==> src/rtl/draw_sequencer.sv <==
// Sequences a screen-fill client and a shape-draw client onto one VGA pixel port,
// clipping off-screen pixels and counting every pixel forwarded during a job.
module draw_sequencer #(
  parameter bit SKIP_FILL = 1'b0
) (
  input  logic        clk,
  input  logic        rst_n,
  input  logic        start,
  output logic        done,
  output logic        fill_start,
  input  logic        fill_finished,
  input  logic [7:0]  fill_x,
  input  logic [6:0]  fill_y,
  input  logic [2:0]  fill_colour,
  input  logic        fill_plot,
  output logic        draw_start,
  input  logic        draw_finished,
  input  logic [7:0]  draw_x,
  input  logic [6:0]  draw_y,
  input  logic [2:0]  draw_colour,
  input  logic        draw_plot,
  output logic [7:0]  vga_x,
  output logic [6:0]  vga_y,
  output logic [2:0]  vga_colour,
  output logic        vga_plot,
  output logic [14:0] plot_count
);

  typedef enum logic [1:0] {StIdle, StFill, StDraw, StDone} state_e;

  state_e      state_q;
  logic [14:0] plot_count_q;
  logic        sel_plot;

  // Client select; idle and done present an all-zero pixel port.
  always_comb begin
    vga_x      = 8'd0;
    vga_y      = 7'd0;
    vga_colour = 3'd0;
    sel_plot   = 1'b0;
    case (state_q)
      StFill: begin
        vga_x      = fill_x;
        vga_y      = fill_y;
        vga_colour = fill_colour;
        sel_plot   = fill_plot;
      end
      StDraw: begin
        vga_x      = draw_x;
        vga_y      = draw_y;
        vga_colour = draw_colour;
        sel_plot   = draw_plot;
      end
      default: ;
    endcase
  end

  // Coordinates pass through untouched; only the strobe is clipped.
  assign vga_plot   = sel_plot && (vga_x < 8'd160) && (vga_y < 7'd120);
  assign fill_start = (state_q == StFill);
  assign draw_start = (state_q == StDraw);
  assign done       = (state_q == StDone);
  assign plot_count = plot_count_q;

  always_ff @(posedge clk or negedge rst_n) begin
    if (!rst_n) begin
      state_q      <= StIdle;
      plot_count_q <= 15'd0;
    end else begin
      case (state_q)
        StIdle: if (start) state_q <= SKIP_FILL ? StDraw : StFill;
        StFill: begin
          if (!start)             state_q <= StIdle;
          else if (fill_finished) state_q <= StDraw;
        end
        StDraw: begin
          if (!start)             state_q <= StIdle;
          else if (draw_finished) state_q <= StDone;
        end
        StDone: if (!start) state_q <= StIdle;
        default: state_q <= StIdle;
      endcase

      if (state_q == StIdle && start) begin
        plot_count_q <= 15'd0;
      end else if (vga_plot && plot_count_q != 15'h7fff) begin
        plot_count_q <= plot_count_q + 15'd1;
      end
    end
  end

endmodule
==> config.mk <==
export PLATFORM = asap7
export DESIGN_NAME = draw_sequencer
export DESIGN_NICKNAME = d
export VERILOG_FILES = /design/src/rtl/draw_sequencer.sv
export SDC_FILE = /design/constraint.sdc
export NUM_CORES = 1
export LEC_CHECK = 0
export BUFFER_PORTS_ARGS = -buffer_cell BUFx2_ASAP7_75t_R
export CAP_MARGIN = 10
export CORE_MARGIN = 1.2
export CORE_UTILIZATION = 25
export CORNER = BC
export DETAILED_ROUTE_END_ITERATION = 7
export PLACE_DENSITY = 0.6
export SKIP_CTS_REPAIR_TIMING = 1
export SLEW_MARGIN = 10
export SYNTH_ARGS = -nofsm -noshare
export SYNTH_HDL_FRONTEND = slang
export SYNTH_SLANG_ARGS = --single-unit
==> constraint.sdc <==
# times in ps, capacitances in fF
create_clock -name clk -period 430 [get_ports clk]
set_input_delay 43 -clock clk [delete_from_list [all_inputs] [get_ports clk]]
set_output_delay 43 -clock clk [all_outputs]
set_load 2 [all_outputs]
==> results of run 1 <==
-- routing by layer --
layer	part of all wire [%]	wire [um]	track usage, %	vias to the layer above
M1	-	-	-	698
M2	38	195	10.1	899
M3	41	211	8.78	117
M4	19	97	5.49	15
M5	1.9	10	0.885	0
M6	0	0	0	0
M7	0	0	0	-
-- cells by family after synthesis --
kind of cell	after synthesis	share of synthesized area, %
compound gates	46	29.1
xor+xnor	1	0.865
buf+inv	28	7.86
flops	17	34.7
other cells	1	0.236
simple gates	53	27.2
-- worst paths after layout --
| check | cells past startpoint | from | to |
|---|---|---|---|
| worst max-delay path | 6 | state_q[1] | vga_plot |
| worst min-delay path | 1 | rst_n | plot_count[5] |
| worst max register to register | 6 | state_q[1] | plot_count[11] |
| worst min register to register | 1 | plot_count[14] | plot_count[14] |
| max in group asynchronous | 1 | rst_n | plot_count[12] |
| min in group clk | 2 | start | state_q[1] |
-- area by class of cell --
type                    instances  share of cell area [%]
multi-input cells             100                    39.8
flip-flops and latches         17                    24.2
repair buffers                 79                    21.6
well taps                      62                    6.78
inverters                      23                    3.77
tie cells                      17                    2.79
clock buffers                   4                    1.09
-- layout by cell type (no fill, tap or decap), types with 2 or more instances in the layout --
master and instances:
BUFx2 83, INVx1 23, DFFASRHQNx1 17, TIEHIx1 17
AO22x1 15, AO21x1 12, AND3x1 11, AND2x2 10
NOR2x1 9, OA211x2 6, NAND2x1 4, OA21x2 4
AND4x1 3, OR4x1 3, AO32x1 3, OR2x2 2
OAI22x1 2, OR3x1 2, OR4x2 2, OR3x4 2
-- state kept, by name (all words and copies together) (netlist names) --
signal,count
plot_count,15
state_q,2
-- power by group through the flow --
stage          combinational (mW)  sequential [mW]  clock (mW)
6_report                   0.0572           0.0450      0.0322
5_1_grt                    0.0603           0.0455      0.0345
4_1_cts                    0.0579           0.0451      0.0330
3_5_place_dp               0.0577           0.0464           0
3_3_place_gp               0.0575           0.0463           0
2_1_floorplan              0.0366           0.0444           0
-- per-stage QoR --
stage                     cells  cell area (um2)  hold slack, ps  setup slack, ps  total power, mW
after detailed placement    298             26.4            42.0              141            0.104
after global placement      298             26.4            41.8              145            0.104
after floorplan             162             19.2            26.1              190           0.0810
final                       302             26.7            12.6              128            0.134
after CTS                   302             26.7            13.6              129            0.136
after global routing        302             26.7            12.5              115            0.140
-- worst max-delay path, stage by stage, from the launching register on --
cell and delay (ps):
DFFASRHQNx1 68, INVx1 34, AND2x2 38, AO22x1 28
NAND3x1 18, INVx1 16, BUFx2 20
==> flow_summary.json, run 1 <==
{
  "status": "completed",
  "h-tree-depth": 1,
  "switchingPower_mw": 0.0542,
  "yosys-top-cells-count": "INVx1 (23), DFFASRHQNx1 (17), AO22x1 (15), AO21x1 (12), AND3x1 (11)",
  "synth_cell_types": 32,
  "grt_max_degree": 19,
  "drc": 0,
  "grt_util_all_layers_pct": 5.10,
  "hpwl_um": 429,
  "die_area_um2": 121,
  "fin_nets": 284,
  "grt_pass1_vias": 1699,
  "utilization_pct": 37.3,
  "drv_cap": 0,
  "synth_area_leaders": "DFFASRHQNx1 (35%), AO22x1 (11%), AO21x1 (5.7%), INVx1 (5.4%), AND3x1 (5.2%)",
  "worstSetupStartpointType": "flip-flop",
  "worst-path-max-fanout": 18,
  "p_clk_share_pct": 24.0,
  "fmax_mhz": 3310,
  "clock-sinks": 17,
  "drive_above_1_share_pct": 47.5,
  "ys_ff_latch": 17,
  "fin_tns_setup_ps": 0,
  "path_class": "flip-flop to output pin",
  "max_slew_margin_pct": 80.1,
  "yosysWarningCount": 1,
  "synth_area_per_cell_um2": 0.127,
  "yosys.area.top_type": "DFFASRHQNx1",
  "min_period_ps": 302,
  "syn-cell-area_um2": 18.5,
  "hold_class": "input port to asynchronous set/reset pin",
  "wire_per_inst_um": 1.71,
  "synth-async-reset-ratio_pct": 100,
  "clockBufferDepth": 2,
  "via_per_inst": 5.73,
  "setup_violations": 0,
  "root_buffer": "BUFx2",
  "io-pin-count": 80,
  "port_buffers": 79,
  "cts_tree": "done",
  "cp.required_ps": 387,
  "path_clk_slew_ps": 23,
  "end_kind": "output pin",
  "ant_nets": 0,
  "synth_most_common_cell": "INVx1",
  "p_sw_share_pct": 40.3,
  "drt_iter0_drc": 26,
  "combPwrFrac_pct": 42.5,
  "gp_congestion": 0.538,
  "synth_top_area_share_pct": 34.7,
  "p_int_mw": 0.0802,
  "seq_area_frac_synth_pct": 34.7,
  "slew_viol_final": 0,
  "fp-row-count": 31,
  "grt_pass1_wl_um": 806,
  "initial_utilization_pct": 26.0,
  "peakVddDrop_mv": 1.15,
  "power.density_mw_per_mm2": 5040,
  "p_leak_nw": 13.9,
  "die_w_um": 11.0,
  "die_h_um": 11.0,
  "diodes": 0,
  "tightest_slew_ps": 63.6,
  "synth_ff_type": "DFFASRHQNx1",
  "cts_buffers": 3,
  "n_fill_cell": 387,
  "area_growth_pct": 43.7,
  "regToRegSetupSlack_ps": 138,
  "wl_um": 515,
  "p_seq_share_pct": 33.5,
  "rsz0062_at_grt": "no",
  "hold_violations": 0,
  "post-route-period-util_pct": 70.3,
  "vias": 1729,
  "multi_input_area_um2": 10.6,
  "final-seq-area_um2": 6.44,
  "clk_latency_ps": 33,
  "synthCells": 146,
  "cp_data_arrival_time_ps": 259,
  "coreArea_um2": 71.4,
  "fin_skew_ps": 2.44,
  "overflow": 0,
  "dr.pass1.iters": 3
}
No activity file was read; power rests on OpenSTA's default activity.
==> run 2: changes to the inputs <==
ABC_AREA = 1   (was not set)
PLACE_DENSITY = 0.58   (was 0.6)
clock period = 303 ps   (was 430 ps; I/O delays follow)
==> flow_summary.json, run 2 <==
{
  "drive_above_1_share_pct": 43.3,
  "cts_buffers": 3,
  "clockBufferDepth": 2,
  "utilization_pct": 35.7,
  "combPwrFrac_pct": 68.8,
  "synth_top_area_share_pct": 28.1,
  "path_class": "flip-flop to output pin",
  "min_period_ps": 267,
  "wl_m4_um": 106,
  "slew_viol_final": 0,
  "grt_pass1_wl_um": 859,
  "top_layer_used": "M5",
  "dr.pass1.iters": 2,
  "fin_skew_ps": 2.31,
  "fp-row-count": 34,
  "grt_util_all_layers_pct": 4.54,
  "power.density_mw_per_mm2": 14400,
  "tightest_slew_ps": 105,
  "status": "completed",
  "gp_congestion": 0.515,
  "synth-async-reset-ratio_pct": 100,
  "worst-path-max-fanout": 17,
  "multi_input_area_um2": 14.1,
  "setup_violations": 0,
  "area_growth_pct": 35.8,
  "die_area_um2": 143,
  "cp.required_ps": 273,
  "diodes": 0,
  "p_clk_share_pct": 9.9,
  "via_per_inst": 5.35,
  "cp_data_arrival_time_ps": 236,
  "max_slew_margin_pct": 67.2,
  "root_buffer": "BUFx2",
  "peakVddDrop_mv": 3.29,
  "hold_class": "input port to asynchronous set/reset pin",
  "placed_area_um2": 30.7,
  "wire_per_inst_um": 1.56,
  "power_mw": 0.447,
  "yosys-top-cells-count": "INVx1 (27), NAND2x1 (18), DFFASRHQNx1 (17), NOR2x1 (15), OAI21x1 (15)",
  "final_common_cell": "BUFx2",
  "largest_register_ffs": 15,
  "cts_tree": "done",
  "port_buffers": 79,
  "initial_utilization_pct": 26.3,
  "vias": 1796,
  "layout_common_cells": "BUFx2 (84), INVx1 (27), NAND2x1 (18), DFFASRHQNx1 (17), TIEHIx1 (17)",
  "syn-cell-area_um2": 22.9,
  "seq_area_frac_synth_pct": 28.1,
  "hold_violations": 0,
  "yosys.area.top_type": "DFFASRHQNx1",
  "fin_nets": 312,
  "ant_nets": 0,
  "fin_tns_setup_ps": 0,
  "drt_iter0_drc": 18,
  "n_fill_cell": 471,
  "synthCells": 172,
  "coreArea_um2": 87.2,
  "post-route-period-util_pct": 88.0,
  "p_int_mw": 0.216,
  "drv_cap": 0,
  "synth_cell_types": 27,
  "worstSetupStartpointType": "flip-flop",
  "timing.hold.ws_ps": 13.1,
  "layout.cells.non_filler": 336,
  "p_leak_nw": 15.8,
  "post-place-cells": 331,
  "p_seq_share_pct": 21.3,
  "wl_m3_um": 200,
  "io-pin-count": 80,
  "die_w_um": 12.0,
  "layout_setup_ws_ps": 36.3,
  "wl_um": 523,
  "clk_latency_ps": 33,
  "grt_max_degree": 18,
  "final-seq-area_um2": 6.44,
  "synth_most_common_cell": "INVx1",
  "clock-sinks": 17,
  "switchingPower_mw": 0.231,
  "wl_m2_um": 206,
  "end_kind": "output pin",
  "synth_ff_type": "DFFASRHQNx1",
  "drc": 0,
  "hpwl_um": 452,
  "h-tree-depth": 1,
  "die_h_um": 12.0,
  "rsz0062_at_grt": "no",
  "grt_pass1_vias": 1756,
  "dp_worst_setup_slack_ps": 48.5,
  "synth_area_leaders": "DFFASRHQNx1 (28%), OAI21x1 (7.6%), NAND3x1 (7.0%), NAND2x1 (6.9%), AO22x1 (6.3%)",
  "slowest_stage": "DFFASRHQNx1",
  "ys_ff_latch": 17,
  "overflow": 0,
  "synth_area_per_cell_um2": 0.133,
  "p_sw_share_pct": 51.6,
  "slowest_delay_ps": 72,
  "crit_chain": "INVx4 > NOR2x2 > AOI22x1 > INVx1 > OAI21x1 > NOR2x1 > BUFx2",
  "final_cell_area_um2": 31.1,
  "yosysWarningCount": 1,
  "path_clk_slew_ps": 22,
  "fmax_mhz": 3750
}
==> run 2: layout make-up <==
cell class                 instances  share of cell area [%]
timing repair buffer              83                    19.8
tap                               68                    6.37
tie                               17                    2.39
multi-input combinational        117                    45.2
clock buffer                       4                   0.937
inverter                          30                    4.64
sequential                        17                    20.7
==> run 2: cell families after synthesis <==
logic type                synth area share, %
and+or+nand+nor                          31.1
AOI/OAI and AO/OA                        24.6
buffers and inverters                    10.3
DFF                                      28.1
xor gates and xnor gates                 5.60
other                                   0.191
==> run 2: power by group through the flow <==
stage / combinational [mW] / clock [mW] / sequential (mW)
finish: 0.307 / 0.0444 / 0.0951
global route: 0.325 / 0.0490 / 0.0961
CTS: 0.312 / 0.0465 / 0.0951
detailed placement: 0.311 / 0 / 0.0969
global placement: 0.310 / 0 / 0.0969
floorplan: 0.252 / 0 / 0.0852
==> run 2: final timing paths <==
check	cells after the start	from	to	slack [ps]
min in group clk	4	start	state_q[1]	26
worst min-delay path	2	rst_n	plot_count[9]	13
worst min register to register	1	plot_count[13]	plot_count[13]	38
worst max-delay path	7	state_q[1]	vga_plot	36
worst max register to register	8	state_q[1]	plot_count[10]	46
max in group asynchronous	2	rst_n	plot_count[4]	278
==> run 2: layer usage <==
metal | global-route usage (%) | up-vias
M1 | - | 731
M2 | 10.3 | 920
M3 | 6.94 | 128
M4 | 4.67 | 17
M5 | 0.784 | 0
M6 | 0 | 0
M7 | 0 | -
==> run 2: worst max-delay path, delay by kind of cell (launching register included) <==
family / cells / cell delay, ps
buffers and inverters: 3 / 54
DFF: 1 / 72
AOI/OAI and AO/OA: 2 / 31
and+or+nand+nor: 2 / 42
==> run 3: changes to the inputs <==
CORE_UTILIZATION = 49   (was 25)
MAX_ROUTING_LAYER = M5   (was not set)
PLACE_DENSITY = 0.91   (was 0.58)
==> flow_summary.json, run 3 (synthesis gave the netlist of run 2 again) <==
{
  "utilization_pct": 69.3,
  "clockBufferDepth": 2,
  "critPathTopFamily": "buffers and inverters",
  "dr.pass1.iters": 3,
  "power_mw": 0.439,
  "cp_num_buf_inv": 3,
  "path_class": "flip-flop to output pin",
  "die_area_um2": 85.3,
  "area_growth_pct": 32.3,
  "setup_violations": 0,
  "cp.required_ps": 273,
  "drv_cap": 0,
  "grt_pass1_wl_um": 847,
  "slowest_delay_ps": 59,
  "timing.hold.ws_ps": 1.22,
  "tightest_slew_ps": 113,
  "io-pin-count": 80,
  "post-place-cells": 310,
  "fmax_mhz": 3890,
  "min_period_ps": 257,
  "fin_nets": 310,
  "post-route-period-util_pct": 84.8,
  "slowest_stage": "DFFASRHQNx1",
  "layout_common_cells": "BUFx2 (83), INVx1 (27), NAND2x1 (18), DFFASRHQNx1 (17), TIEHIx1 (17)",
  "layout.cells.non_filler": 314,
  "initial_utilization_pct": 52.4,
  "wl_um": 511,
  "path_clk_slew_ps": 22,
  "clock-sinks": 17,
  "coreArea_um2": 43.7,
  "overflow": 0,
  "placed_area_um2": 30.0,
  "wl_m3_um": 214,
  "die_w_um": 9.24,
  "largest_register_ffs": 15,
  "wire_per_inst_um": 1.63,
  "n_fill_cell": 240,
  "cts_buffers": 3,
  "vias": 1837,
  "drc": 0,
  "clk_latency_ps": 33,
  "power.density_mw_per_mm2": 14500,
  "rsz0062_at_grt": "no",
  "crit_chain": "BUFx3 > NOR2x2 > AOI22x1 > INVx1 > OAI21x1 > NOR2x1 > BUFx2",
  "gp_congestion": 0.608,
  "diodes": 0,
  "worst-path-max-fanout": 17,
  "grt_max_degree": 18,
  "end_kind": "output pin",
  "cts_tree": "done",
  "wl_m4_um": 89,
  "drive_above_1_share_pct": 42.9,
  "slew_viol_final": 0,
  "drt_iter0_drc": 4,
  "ant_nets": 0,
  "peakVddDrop_mv": 2.75,
  "p_leak_nw": 15.7,
  "fp-row-count": 24,
  "port_buffers": 79,
  "grt_pass1_vias": 1900,
  "fin_tns_setup_ps": 0,
  "die_h_um": 9.24,
  "hold_violations": 0,
  "grt_util_all_layers_pct": 9.94,
  "root_buffer": "BUFx2",
  "cp_data_arrival_time_ps": 227,
  "dp_worst_setup_slack_ps": 57.0,
  "status": "completed",
  "via_per_inst": 5.85,
  "max_slew_margin_pct": 64.8,
  "layout_setup_ws_ps": 45.9,
  "final_common_cell": "BUFx2",
  "final_cell_area_um2": 30.3,
  "hpwl_um": 447,
  "worstSetupStartpointType": "flip-flop",
  "hold_class": "input port to asynchronous set/reset pin",
  "fin_skew_ps": 2.89,
  "h-tree-depth": 1,
  "wl_m2_um": 196
}
==> run 3: cell types whose count changed in the layout (fill, tap and decap cells not counted) <==
cell,before,now
BUFx6f,1,0
BUFx2,84,83
==> run 3: cell type report <==
cell class	count	area [um2]	share of cell area, %
Sequential cell	17	6.44	21.3
Timing Repair Buffer	81	5.93	19.6
Inverter	30	1.44	4.76
Multi-Input combinational cell	117	14.1	46.4
Clock buffer	4	0.292	0.962
Tap cell	48	1.40	4.62
Tie cell	17	0.744	2.45
==> run 3: worst paths after layout <==
path | slack [ps] | cells past startpoint | from | to
max | 46 | 7 | state_q[0] | vga_plot
min | 1 | 1 | rst_n | plot_count[10]
max reg2reg | 52 | 8 | state_q[0] | plot_count[11]
min reg2reg | 38 | 1 | plot_count[9] | plot_count[9]
max in group asynchronous | 289 | 1 | rst_n | plot_count[0]
min in group clk | 26 | 4 | start | state_q[1]
==> run 3: per-layer routing <==
layer | up-vias | track usage [%] | part of all wire [%]
M1 | 727 | - | -
M2 | 956 | 16.0 | 38
M3 | 136 | 13.9 | 42
M4 | 18 | 6.00 | 17
M5 | 0 | 1.62 | 2.0
M6 | 0 | - | 0
M7 | - | - | 0
==> run 3: power by group <==
| part | internal [mW] | switching, mW |
|---|---|---|
| sequential | 0.0704 | 0.0199 |
| clock | 0.0177 | 0.0265 |
| combinational | 0.121 | 0.183 |
| total | 0.209 | 0.230 |
